File: src/rtl/clarke_transform_if.sv
// Bus bundle for the Clarke transform.
//   a, b   : signed phase samples, presented by the producer
//   start  : input-valid qualifier for a/b
//   alpha  : stationary-frame alpha (delayed a)
//   beta   : stationary-frame beta, (a + 2b)/sqrt(3), rounded and saturated
//   done   : output-valid, one pulse per accepted start
// master = producer/consumer side, slave = the transform block.
interface clarke_transform_if #(
  parameter int D_WIDTH = 18
) ();
  logic signed [D_WIDTH-1:0] a;
  logic signed [D_WIDTH-1:0] b;
  logic                      start;
  logic signed [D_WIDTH-1:0] alpha;
  logic signed [D_WIDTH-1:0] beta;
  logic                      done;

  modport master (
    output a, b, start,
    input  alpha, beta, done
  );

  modport slave (
    input  a, b, start,
    output alpha, beta, done
  );
endinterface

File: src/rtl/clarke_transform.sv
// Pipelined fixed-point Clarke transform.
//   alpha = a
//   beta  = (a + 2b)/sqrt(3) = a*K1 + b*K2, rescaled by 2^-Q_BITS
// Two register stages: products, then round/saturate into the outputs.
// One sample per clock, no backpressure.
// Ports:
//   clk  : clock, rising edge
//   rstb : asynchronous, active-high reset; clears every pipeline register
//   bus  : clarke_transform_if.slave (a, b, start in; alpha, beta, done out)
// Q_BITS must not exceed D_WIDTH-3.
module clarke_transform #(
  parameter int D_WIDTH = 18,
  parameter int Q_BITS  = 15
) (
  input  logic                  clk,
  input  logic                  rstb,
  clarke_transform_if.slave     bus
);

  localparam int  PW        = 2 * D_WIDTH;
  localparam real INV_SQRT3 = 0.57735026918962576;

  // Rounded scale constants: K1 = 2^Q/sqrt3, K2 = 2^(Q+1)/sqrt3.
  localparam int K1_INT = $rtoi(real'(2 ** Q_BITS) * INV_SQRT3 + 0.5);
  localparam int K2_INT = $rtoi(real'(2 ** (Q_BITS + 1)) * INV_SQRT3 + 0.5);

  localparam logic [D_WIDTH-1:0] K1 = D_WIDTH'(K1_INT);
  localparam logic [D_WIDTH-1:0] K2 = D_WIDTH'(K2_INT);

  // Zero-extended so the unsigned constants multiply as positive signed values.
  localparam logic signed [PW-1:0] K1_EXT = {{D_WIDTH{1'b0}}, K1};
  localparam logic signed [PW-1:0] K2_EXT = {{D_WIDTH{1'b0}}, K2};

  localparam logic signed [PW:0] RND_HALF =
    {{(PW + 1 - Q_BITS){1'b0}}, 1'b1, {(Q_BITS - 1){1'b0}}};
  localparam logic signed [PW:0] SAT_MAX =
    {{(D_WIDTH + 2){1'b0}}, {(D_WIDTH - 1){1'b1}}};
  localparam logic signed [PW:0] SAT_MIN =
    {{(D_WIDTH + 2){1'b1}}, {(D_WIDTH - 1){1'b0}}};

  // Round half toward +inf, then drop the fractional bits.
  function automatic logic signed [PW:0] round_shift(input logic signed [PW:0] s);
    logic signed [PW:0] t;
    t = s + RND_HALF;
    return t >>> Q_BITS;
  endfunction

  function automatic logic signed [D_WIDTH-1:0] saturate(input logic signed [PW:0] r);
    logic signed [D_WIDTH-1:0] y;
    if (r > SAT_MAX)
      y = {1'b0, {(D_WIDTH - 1){1'b1}}};
    else if (r < SAT_MIN)
      y = {1'b1, {(D_WIDTH - 1){1'b0}}};
    else
      y = r[D_WIDTH-1:0];
    return y;
  endfunction

  // Inputs sign-extended to product width; the product then needs no widening.
  logic signed [PW-1:0] a_ext;
  logic signed [PW-1:0] b_ext;
  assign a_ext = {{D_WIDTH{bus.a[D_WIDTH-1]}}, bus.a};
  assign b_ext = {{D_WIDTH{bus.b[D_WIDTH-1]}}, bus.b};

  logic signed [PW-1:0]      prod_a_p1;
  logic signed [PW-1:0]      prod_b_p1;
  logic signed [D_WIDTH-1:0] alpha_p1;
  logic                      vld_p1;

  logic signed [PW:0]        sum_p1;

  logic signed [D_WIDTH-1:0] alpha_p2;
  logic signed [D_WIDTH-1:0] beta_p2;
  logic                      vld_p2;

  // Stage 1: full-precision products and alpha delay.
  always_ff @(posedge clk or posedge rstb) begin
    if (rstb) begin
      prod_a_p1 <= '0;
      prod_b_p1 <= '0;
      alpha_p1  <= '0;
      vld_p1    <= 1'b0;
    end else begin
      prod_a_p1 <= a_ext * K1_EXT;
      prod_b_p1 <= b_ext * K2_EXT;
      alpha_p1  <= bus.a;
      vld_p1    <= bus.start;
    end
  end

  // One guard bit so the sum of two full-scale products cannot wrap.
  assign sum_p1 = {prod_a_p1[PW-1], prod_a_p1} + {prod_b_p1[PW-1], prod_b_p1};

  // Stage 2: round, saturate, register outputs.
  always_ff @(posedge clk or posedge rstb) begin
    if (rstb) begin
      alpha_p2 <= '0;
      beta_p2  <= '0;
      vld_p2   <= 1'b0;
    end else begin
      alpha_p2 <= alpha_p1;
      beta_p2  <= saturate(round_shift(sum_p1));
      vld_p2   <= vld_p1;
    end
  end

  assign bus.alpha = alpha_p2;
  assign bus.beta  = beta_p2;
  assign bus.done  = vld_p2;

endmodule

File: src/flat_wrapper.sv
// flat-port wrapper written by rule: the top's interface ports become plain ports
module clarke_transform_flat 
#(
  parameter int D_WIDTH = 18,
  parameter int Q_BITS  = 15
)
  (clk, rstb, bus_a, bus_b, bus_start, bus_alpha, bus_beta, bus_done);
  clarke_transform_if #(.D_WIDTH(D_WIDTH)) bus_i ();
  input  logic clk;
  input  logic rstb;
  input wire logic [$bits(bus_i.a)-1:0] bus_a;
  input wire logic [$bits(bus_i.b)-1:0] bus_b;
  input wire logic [$bits(bus_i.start)-1:0] bus_start;
  output wire logic [$bits(bus_i.alpha)-1:0] bus_alpha;
  output wire logic [$bits(bus_i.beta)-1:0] bus_beta;
  output wire logic [$bits(bus_i.done)-1:0] bus_done;
  assign bus_i.a = bus_a;
  assign bus_i.b = bus_b;
  assign bus_i.start = bus_start;
  assign bus_alpha = bus_i.alpha;
  assign bus_beta = bus_i.beta;
  assign bus_done = bus_i.done;
  clarke_transform #(.D_WIDTH(D_WIDTH), .Q_BITS(Q_BITS)) u_core (.clk(clk), .rstb(rstb), .bus(bus_i));
endmodule
File: config.mk
export PLATFORM = asap7
export DESIGN_NAME = clarke_transform_flat
export DESIGN_NICKNAME = d
export VERILOG_FILES = /design/src/rtl/clarke_transform_if.sv /design/src/rtl/clarke_transform.sv /design/src/flat_wrapper.sv
export SDC_FILE = /design/constraint.sdc
export NUM_CORES = 1
export LEC_CHECK = 0
export BUFFER_PORTS_ARGS = -buffer_cell BUFx4_ASAP7_75t_R
export CAP_MARGIN = 5
export CORE_MARGIN = 1
export CORE_UTILIZATION = 25
export CORNER = BC
export CTS_CLUSTER_SIZE = 14
export DETAILED_ROUTE_END_ITERATION = 10
export PLACE_DENSITY = 0.37
export SYNTH_ARGS = -nofsm -noshare
export SYNTH_HDL_FRONTEND = slang
export SYNTH_SLANG_ARGS = --single-unit
File: constraint.sdc
# times in ps, capacitances in fF
create_clock -name clk -period 800 [get_ports clk]
set_clock_uncertainty 20 [all_clocks]
set_input_delay 160 -clock clk [delete_from_list [all_inputs] [get_ports clk]]
set_output_delay 160 -clock clk [all_outputs]
set_load 0.5 [all_outputs]
Word level (Yosys, flattened, before mapping). Cells that the tools add are included.

Add/sub/neg operators: 2. Multiply operators: 2. $lt $le $gt $ge: 2. Multiplexer cells: 2.

Operators with widths (number): adder 37 x 16 -> 37 bit, second input constant (1); adder 34 x 35 -> 36 bit (1); two-way mux 18 bit (2); multiplier 18 x 17 -> 35 bit, second input constant (1); multiplier 18 x 16 -> 34 bit, second input constant (1); > comparator 22 x 18 -> 1 bit, second input constant (1); < comparator 22 x 18 -> 1 bit, second input constant (1).

Register bits: 125. Input bits: 39. Output and inout port bits: 37. Logic and storage cells: 15.

Depth between registers and ports, before layout. Gate-level depths: netlist (run 1).

Depth after elaboration: 5. Gate-level depth with buffers: 27. Mapped depth without buffers: 25.

Worst setup path before layout (run 1). OpenSTA, ideal clock, no wires.

Path kind: input -> register. Start: input bus_b[5]. End: register u_core.prod_b_p1[32]. Setup time: 5.1 ps. Arrival time: 735.5 ps. Required time: 774.9 ps. Path slack: 39.4 ps. Cell stages on the path: 26. Path buffers: 2. Path through: BUFx2 INVx1 BUFx2 AND2x2 XNOR2x2 OAI22x1 FAx1 INVx1 FAx1 INVx1 FAx1 INVx1 FAx1 XOR2x2 AO32x1 AO21x1 AO21x1 OA211x2 NOR2x1 AO21x1 MAJx2 AO221x1 OA21x2 OAI21x1 OR4x1 AND3x1.

Cells in the longest elaborated chain, start to end: 1.

Ends and longest elaborated chain: start, declared (line flat_wrapper.sv:12) `input wire logic [$bits(bus_i.b)-1:0] bus_b;`; multiplier 18 x 17 -> 35 bit (line clarke_transform.sv:85) `prod_b_p1 <= b_ext * K2_EXT;`; end signal, assigned (line clarke_transform.sv:85); end, declared (line clarke_transform.sv:66) `logic signed [PW-1:0] prod_b_p1;`.

Every way passes these cells.

Worst setup path in the final report (run 1).
Start: input bus_a[0]. End: register u_core.prod_a_p1[21].

Cells in the longest elaborated chain, start to end: 1.

Ends and longest elaborated chain: start, declared (line flat_wrapper.sv:11) `input wire logic [$bits(bus_i.a)-1:0] bus_a;`; multiplier 18 x 16 -> 34 bit (line clarke_transform.sv:84) `prod_a_p1 <= a_ext * K1_EXT;`; end signal, assigned (line clarke_transform.sv:84); end, declared (line clarke_transform.sv:65) `logic signed [PW-1:0] prod_a_p1;`.

Every way passes these cells.

==> run summary, run 1 <==
status: finished, final reports clean
Area Overhead vs Synth: 9.868%
Max stage delay on crit path: 80 ps
via count: 17214
Final Max Tran Viols: 0
CTS tree: done
Ys Warns: 1
synthesized area: 266.7 µm²
Starting DRT DRC Count: 348
average routed wire per standard cell: 2.284 µm
clk sinks: 121
RR Endpoint: u_core.bus.beta[5]
crit path launch type: input pin
Ports: 76
Die Y: 34.66 µm
final wirelength: 5.873 mm
Final Cell Area: 293.0 µm²
Pre-antenna DRT Iters: 3
critical path startpoint: bus_a[0]
CP Cell Sequence: BUFx4 -> INVx1 -> AND2x2 -> AO21x1 -> XOR2x2 -> FAx1 -> INVx1 -> FAx1 -> BUFx3 -> OA211x2 -> AO21x1 -> OR3x1 -> OA21x2 -> OR4x1 -> OA211x2 -> MAJx2 -> OA21x2 -> OR5x1 -> AO21x1 -> NAND2x1 -> XOR2x2
post-synthesis sequential area ratio: 17.20%
reg2reg path depth: 16
PostCTS Resize Cnt: 0
count leader, synth: INVx1
CP Data Required Time: 823 ps
cell mode on critical path: AO21x1
top cells by count, synth: INVx1, XNOR2x2, FAx1, XOR2x2, AND2x2
global-route wire length before repair: 9.194 mm
slew margin rel.: 46.86%
gpl congestion: 0.5549
WS Path Type: input pin to flip-flop
fraction of layout instances using a drive strength above 1: 44.41%
n_diodes: 0
Buffers on Ports: 75
starting density of the core: 25.24%
Reg-to-Reg Start: u_core.prod_b_p1[13]
Async SR Flop Fraction: 100.0%
Yosys top cell area share: 17.20%
FF+latch count, synth: 121
maxcap violations: 0
Worst Hold Launch: u_core.alpha_p1[10]
RSZ-0062 raised after global routing: false
Routed Antenna Nets: 0
post-synth top area cell: DFFASRHQNx1
# fillers: 4924
Synth cell types: 47
critical path endpoint category: flip-flop
Post-Syn Instances: 2086
worst skew pair latency: 68 ps
Die X-Extent: 34.66 µm
Max clock buf depth: 2
Primary FF master, synth: DFFASRHQNx1
WHS: 5.916 ps
worst min path class: flip-flop to flip-flop
Worst Hold End: u_core.bus.alpha[10]
measured slew at the worst slew-check pin: 170.0 ps
Core Rows: 120
core box area: 1057 µm²
GR Util All Layers: 6.044%
H-Tree Depth: 4
largest net degree at the start of global routing: 84
post-CTS setup repair buffer count: 0
Final Hold Viols: 0
Worst Path Arrival: 753 ps
R2R setup slack: 255 ps
placed cell area: 285.8 µm²
residual DRC count: 0
Max FO, Critical Path: 14
ranking of synthesized cells by area: DFFASRHQNx1, XNOR2x2, FAx1
Mapped Avg Cell Area: 0.1278 µm²
cts hold-fix bufs: 0
Die ar.: 1201 µm²
DR vias/cell: 6.695
Final Setup Violations: 0
DPL Wire Length: 4.941 mm
Multi-input gate area: 200.4 µm²
Overflow after GRT: 0
number of global-route vias before repair: 16664
CTS buffer count: 17
setup TNS: 0 ps
Period minus WS final: 729.7 ps
CTS root buffer: BUFx8
clk slew on worst S/H paths: 11 ps
Final nets: 2474
Register Area: 45.87 µm²
final worst-path cycle share: 91.21%
Cells on Worst Hold Path: 1
crit path max-delay cell type: FAx1
FMAX: 1.371 GHz
-- logic make-up (layout without fill, tap and decap cells) --
logic type | count (synthesis) | in the layout | synth area share (%)
simple gates | 573 | 573 | 19.62
buf+inv | 399 | 463 | 7.632
xor+xnor | 384 | 384 | 23.11
compound gates | 338 | 338 | 14.27
fa+ha+maj | 270 | 270 | 18.15
flops | 121 | 121 | 17.20
other cells | 1 | 121 | 0.01640
-- worst max-delay path, delay by kind of cell --
family / cells / cell delay (ps)
compound gates: 7 / 156
xor+xnor: 2 / 53
buf+inv: 4 / 65
simple gates: 5 / 130
fa+ha+maj: 3 / 182
-- cell type report --
cell class | instances | area share (%)
multi-input combinational | 1565 | 68.40
sequential | 121 | 15.65
inverter | 308 | 4.613
timing repair buffer | 123 | 4.065
tap | 301 | 2.996
clock buffer | 24 | 2.234
tie | 121 | 1.806
clock inverter | 8 | 0.2289
-- flip-flops by register name, summed over array words and instances, names as in the netlist --
name,flops
u_core.bus.alpha,18
u_core.prod_b_p1,34
u_core.alpha_p1,16
u_core.vld_p1,1
u_core.prod_a_p1,33
u_core.bus.beta,18
u_core.bus.done,1
-- metrics by stage --
| step | util [%] | std cells | worst slack [ps] |
|---|---|---|---|
| 2_1_floorplan | - | 2206 | 39.42 |
| 3_3_place_gp | 27.04 | 2539 | 11.22 |
| 3_5_place_dp | 27.04 | 2539 | 11.72 |
| 4_1_cts | 27.73 | 2571 | 70.86 |
| 5_1_grt | 27.73 | 2571 | 49.34 |
| 6_report | 27.73 | 2571 | 70.34 |
-- per-layer routing --
layer | vias to the layer above | GRT usage (%) | routed length [µm]
M1 | 6538 | - | -
M2 | 10190 | 14.83 | 2618
M3 | 404 | 12.23 | 2928
M4 | 82 | 1.109 | 216
M5 | 0 | 1.235 | 109
M6 | 0 | 0 | 0
M7 | - | 0 | 0
-- worst max-delay path by stage --
stage | to | slack (ps) | depth (start not counted)
2_1_floorplan | u_core.prod_b_p1[32] | 39 | 26
3_3_place_gp | u_core.prod_a_p1[21] | 11 | 21
3_5_place_dp | u_core.prod_a_p1[21] | 12 | 21
4_1_cts | u_core.prod_a_p1[21] | 71 | 21
5_1_grt | u_core.prod_a_p1[21] | 49 | 21
6_report | u_core.prod_a_p1[21] | 70 | 21
-- cells in the final DEF, fill, tap and decap left out, drive strengths merged, types with 106 or more instances in the layout --
| cell type | count |
|---|---|
| NAND2 | 120 |
| XNOR2 | 229 |
| INV | 316 |
| DFFASRHQN | 121 |
| AO21 | 106 |
| FA | 178 |
| AND2 | 124 |
| XOR2 | 155 |
| BUF | 147 |
| TIEHI | 121 |
Power of run 1 is left out: the tool's default activity adds up to more than one toggle a clock period on the data nets, which glitch-free logic cannot reach.
==> run 2: changes to the inputs <==
Settings changed: ABC_AREA from default to 1.
==> run 2 against run 1 <==
Net effect:
- die area fell by 4.6%
- final area fell by 4.8%
- worst setup slack improved by 49 ps
- register-to-register slack improved by 120 ps
- critical path depth rose by 5
- highest routed layer unchanged
==> run summary, run 2 <==
status: finished, final reports clean
Max FO, Critical Path: 14 (unchanged)
FMAX: 1.470 GHz (+7.3%)
Routed Antenna Nets: 0 (unchanged)
Die Y: 33.85 µm (-2.3%)
Worst Hold Launch: u_core.alpha_p1[14]
largest net degree at the start of global routing: 71 (-15%)
CTS tree: done
top cells by count, synth: INVx1, XOR2x2, AND2x2, FAx1, AO21x1
Max clock buf depth: 2 (unchanged)
post-synthesis sequential area ratio: 18.09% (+0.89 points)
Reg-to-Reg Start: u_core.prod_b_p1[5]
CTS root buffer: BUFx8
M3 wire length: 2.577 mm (-12%)
RR Endpoint: u_core.bus.beta[3]
post-synth top area cell: XOR2x2
ranking of synthesized cells by area: XOR2x2, DFFASRHQNx1, FAx1
Worst Path Arrival: 703 ps (-50 ps)
Mapped Avg Cell Area: 0.1246 µm² (-2.5%)
M4 GRT Util: 1.121% (+0.012 points)
Yosys top cell area share: 18.91% (+1.7 points)
H-Tree Depth: 4 (unchanged)
Period minus WS final: 680.2 ps (-49.49 ps)
setup TNS: 0 ps (unchanged)
cts hold-fix bufs: 0 (unchanged)
synthesized area: 253.6 µm² (-4.9%)
critical path endpoint category: flip-flop
n_diodes: 0 (unchanged)
Die ar.: 1146 µm² (-4.6%)
Pre-antenna DRT Iters: 4 (+1)
residual DRC count: 0 (unchanged)
measured slew at the worst slew-check pin: 185.4 ps (+15.33 ps)
R2R setup slack: 375 ps (+120 ps)
via count: 15421 (-10%)
Synth cell types: 41 (-13%)
slew margin rel.: 42.07% (-4.8 points)
Area Overhead vs Synth: 9.952% (about the same)
worst min path class: flip-flop to flip-flop
CTS buffer count: 17 (unchanged)
final wirelength: 5.250 mm (-11%)
GRT busiest layer: M2
Worst Hold End: u_core.bus.alpha[14]
M2 Use GR: 14.32% (-0.50 points)
reg2reg path depth: 19 (+3)
GR Util All Layers: 5.772% (-0.27 points)
clk slew on worst S/H paths: 11 ps (about the same)
post-CTS setup repair buffer count: 0 (unchanged)
Ports: 76 (unchanged)
biggest regs: u_core.prod_b_p1 x34, u_core.prod_a_p1 x33
fraction of layout instances using a drive strength above 1: 35.60% (-8.8 points)
Core Rows: 117 (-2.5%)
DR vias/cell: 6.146 (-8.2%)
core box area: 1005 µm² (-4.9%)
maxcap violations: 0 (unchanged)
max reg flops: 34 (unchanged)
WL M2: 2.368 mm (-9.5%)
Final Hold Viols: 0 (unchanged)
Final Setup Violations: 0 (unchanged)
clk sinks: 121 (unchanged)
average routed wire per standard cell: 2.092 µm (-8.4%)
Ys Warns: 1 (unchanged)
PostCTS Resize Cnt: 0 (unchanged)
FF+latch count, synth: 121 (unchanged)
GR Util M3: 11.42% (-0.81 points)
starting density of the core: 25.24% (about the same)
commonest non-fill, non-tap cells in the layout: INVx1, XOR2x2, AND2x2
Cells on Worst Hold Path: 1 (unchanged)
most flop-heavy register: u_core.prod_b_p1
Post-Syn Instances: 2035 (-2.4%)
WHS: 7.214 ps (+1.298 ps)
Final Max Tran Viols: 0 (unchanged)
RSZ-0062 raised after global routing: false
Buffers on Ports: 75 (unchanged)
DPL Wire Length: 4.544 mm (-8.0%)
final worst-path cycle share: 85.02% (-6.2 points)
number of global-route vias before repair: 15491 (-7.0%)
Primary FF master, synth: DFFASRHQNx1
Overflow after GRT: 0 (unchanged)
Core Util, Final: 27.75% (about the same)
global-route wire length before repair: 8.378 mm (-8.9%)
worst skew pair latency: 63 ps (-5 ps)
Die X-Extent: 33.85 µm (-2.3%)
crit path launch type: input pin
CP Data Required Time: 823 ps (about the same)
Async SR Flop Fraction: 100.0% (unchanged)
Starting DRT DRC Count: 309 (-11%)
count leader, synth: INVx1
M4 wire length: 194 µm (-10%)
commonest non-fill, non-tap cell in the layout: INVx1
WS Path Type: input pin to flip-flop
Final nets: 2420 (-2.2%)
gpl congestion: 0.5631 (+1.5%)
[run 2: cell types whose count changed after synthesis, moves of 68 or more]
cell     change
XNOR2x2    -159
INVx1       +79
MAJx2       -68
AND2x2      +83
OR2x2       -73
NOR2x1      +85
XOR2x2     +145
[run 2: how the worst max path moves through the flow]
stage | to | slack, ps | depth (start not counted) | from
final | u_core.prod_b_p1[30] | 120 | 26 | bus_b[0]
after global routing | u_core.prod_b_p1[30] | 101 | 26 | bus_b[0]
after CTS | u_core.prod_b_p1[30] | 128 | 26 | bus_b[0]
after detailed placement | u_core.prod_b_p1[30] | 63 | 26 | bus_b[0]
after global placement | u_core.prod_b_p1[30] | 67 | 26 | bus_b[0]
after floorplan | u_core.prod_b_p1[30] | 94 | 26 | bus_b[1]
[run 2: cell families after synthesis]
logic type | share of synthesized area (%)
DFF | 18.09
other | 0.01725
AOI/OAI and AO/OA | 13.77
adders and majority gates | 15.57
buffers and inverters | 8.452
xor gates and xnor gates | 23.56
and+or+nand+nor | 20.55
[run 2: per-stage QoR]
step	instance area [µm²]	worst slack, ps	cells
after floorplan	258.8	94.39	2155
after global placement	271.4	66.59	2477
after detailed placement	271.4	63.05	2477
after CTS	278.8	128.0	2509
after global routing	278.8	100.9	2509
final	278.8	119.8	2509
[run 2: cell type report]
cell class              instances  area [µm²]
clock inverters                14       2.027
multi-input cells            1468       186.2
fillers                      4713       725.9
repair buffers                 78       7.917
well taps                     293       8.544
tie cells                     121       5.293
flip-flops and latches        121       45.87
inverters                     396       17.55
clock buffers                  18       5.380
[run 2: worst max-delay path, cell delays in order]
cell and delay (ps):
BUFx4 24, XOR2x2 37, XOR2x2 29, AND3x1 25
OR2x2 19, XOR2x2 25, FAx1 74, NOR2x1 21
INVx1 12, MAJx2 18, INVx1 7, AOI21x1 12
INVx1 11, FAx1 16, INVx1 12, AO21x1 16
AO21x1 18, AND3x1 14, AOI211x1 16, OAI21x1 12
AO21x1 23, AO221x1 27, AO21x1 22, NAND2x1 12
NAND2x1 8, XOR2x2 24
[run 2: layer usage]
layer  part of all wire, %  vias to the layer above
M7                       0                        -
M6                       0                        0
M5                     2.1                        0
M4                     3.7                       74
M3                      49                      336
M2                      45                     9002
M1                       -                     6009
Power of run 2 is left out for the same reason.
==> run 3: changes to the inputs <==
Clock period 800 ps to 678 ps, I/O delays scaled along.
==> run 3 against run 2 <==
Net effect:
- cell count up 1.4%
- worst setup slack lost 61 ps
- global-route usage barely moved
- final area increased by 1.2%
- non-clock buffer count is 36 higher
- routed wire length up 0.65%
- count of clock-buffer cells in the layout increased by 2
- register-to-register slack got worse by 120 ps
==> run summary, run 3 (synthesized netlist as in run 2, its figures left out) <==
status: finished, final reports clean
largest net degree at the start of global routing: 64 (-9.9%)
Worst Path Arrival: 642 ps (-60 ps)
GR Util All Layers: 5.787% (+0.014 points)
Buffers on Ports: 75 (unchanged)
DP Cell Count: 2513 (+1.5%)
highest routed layer: M5
most flop-heavy register: u_core.prod_b_p1
post-route insts no fill: 2544 (+1.4%)
H-Tree Depth: 4 (unchanged)
Ports: 76 (unchanged)
gpl congestion: 0.5627 (about the same)
cts hold-fix bufs: 0 (unchanged)
Max FO, Critical Path: 9 (-5)
worst min path class: flip-flop to flip-flop
Routed Antenna Nets: 0 (unchanged)
Area Overhead vs Synth: 11.28%
placed cell area: 274.8 µm² (+1.2%)
DPL Wire Length: 4.697 mm (+3.4%)
M4 wire length: 193 µm (-0.52%)
CTS root buffer: BUFx8
WL M2: 2.378 mm (+0.42%)
Final Setup Violations: 0 (unchanged)
residual DRC count: 0 (unchanged)
clk slew on worst S/H paths: 12 ps (about the same)
PostCTS Resize Cnt: 0 (unchanged)
Overflow after GRT: 0 (unchanged)
Final Cell Area: 282.2 µm² (+1.2%)
crit path launch type: input pin
RSZ-0062 raised after global routing: false
Final Max Tran Viols: 0 (unchanged)
Core Rows: 117 (unchanged)
CTS buffer count: 17 (unchanged)
Core Util, Final: 28.09% (+0.34 points)
n_diodes: 0 (unchanged)
commonest non-fill, non-tap cells in the layout: INVx1, XOR2x2, AND2x2
Starting DRT DRC Count: 289 (-6.5%)
FMAX: 1.615 GHz
final wirelength: 5.284 mm (+0.65%)
global-route wire length before repair: 8.372 mm (about the same)
average routed wire per standard cell: 2.077 µm (-0.74%)
maxcap violations: 0 (unchanged)
measured slew at the worst slew-check pin: 221.3 ps (+35.89 ps)
clk sinks: 121 (unchanged)
final worst-path cycle share: 91.35%
slew margin rel.: 30.86% (-11 points)
Die X-Extent: 33.85 µm (unchanged)
core box area: 1005 µm² (unchanged)
WHS: 5.496 ps (-1.718 ps)
Die Y: 33.85 µm (unchanged)
Period minus WS final: 619.4 ps
Max clock buf depth: 2 (unchanged)
Die ar.: 1146 µm² (unchanged)
biggest regs: u_core.prod_b_p1 x34, u_core.prod_a_p1 x33
fraction of layout instances using a drive strength above 1: 36.61% (+1.0 points)
max reg flops: 34 (unchanged)
Final Hold Viols: 0 (unchanged)
Final nets: 2456 (+1.5%)
WS Path Type: input pin to flip-flop
number of global-route vias before repair: 15286 (-1.3%)
DR vias/cell: 6.159 (+0.21%)
starting density of the core: 25.24% (unchanged)
commonest non-fill, non-tap cell in the layout: INVx1
post-CTS setup repair buffer count: 0 (unchanged)
critical path endpoint category: flip-flop
Pre-antenna DRT Iters: 4 (unchanged)
worst skew pair latency: 65 ps (+2 ps)
CTS tree: done
CP Data Required Time: 701 ps (-122 ps)
via count: 15669 (+1.6%)
R2R setup slack: 251 ps (-124 ps)
M3 wire length: 2.620 mm (+1.7%)
run 3: cell count changes in the layout (fill, tap and decap cells not counted):
cell,delta
CKINVDCx6p67,-1
BUFx6f,+4
BUFx2,-1
INVx5,-2
BUFx12,+2
BUFx8,+1
BUFx3,+32
INVx3,+2
INVx4,-2
run 3: worst max-delay path: stages:
cell and delay, ps:
BUFx4 21, XOR2x2 32, XOR2x2 32, INVx1 7, OA21x2 19, FAx1 48, FAx1 50, INVx1 16
FAx1 31, INVx1 14, FAx1 50, XOR2x2 37, AND2x2 19, AND2x2 15, INVx1 8, OA211x2 26
OA21x2 18, OA211x2 21, OA21x2 17, XNOR2x2 20
run 3: metrics by stage:
stage	worst slack, ps	TNS (ps)
6_report	58.65	0
5_1_grt	37.28	0
4_1_cts	60.53	0
3_5_place_dp	-2.758	-4.868
3_3_place_gp	-3.041	-3.041
2_1_floorplan	1.500	0
run 3: final timing paths:
path                       cells after the start                    to                 from
max in group asynchronous                      3  u_core.prod_b_p1[29]                 rstb
max                                           20  u_core.prod_b_p1[31]            bus_b[12]
min in group asynchronous                      2  u_core.bus.alpha[16]                 rstb
min                                            1  u_core.bus.alpha[14]  u_core.alpha_p1[14]
min reg2reg                                    1  u_core.bus.alpha[14]  u_core.alpha_p1[14]
max reg2reg                                   17    u_core.bus.beta[2]  u_core.prod_a_p1[5]
run 3: routing by layer:
| metal | track usage (%) | up-vias |
|---|---|---|
| M7 | 0 | - |
| M4 | 1.048 | 71 |
| M3 | 11.57 | 410 |
| M6 | 0 | 0 |
| M1 | - | 6079 |
| M2 | 14.40 | 9109 |
| M5 | 1.140 | 0 |
run 3: cell type report:
| cell class | count | area [µm²] |
|---|---|---|
| fill | 4763 | 722.6 |
| multi-input combinational | 1468 | 186.2 |
| sequential | 121 | 45.87 |
| inverter | 396 | 17.55 |
| timing repair buffer | 114 | 11.30 |
| tap | 293 | 8.544 |
| clock buffer | 20 | 5.949 |
| tie | 121 | 5.293 |
| clock inverter | 11 | 1.443 |
Power of run 3 is left out for the same reason.
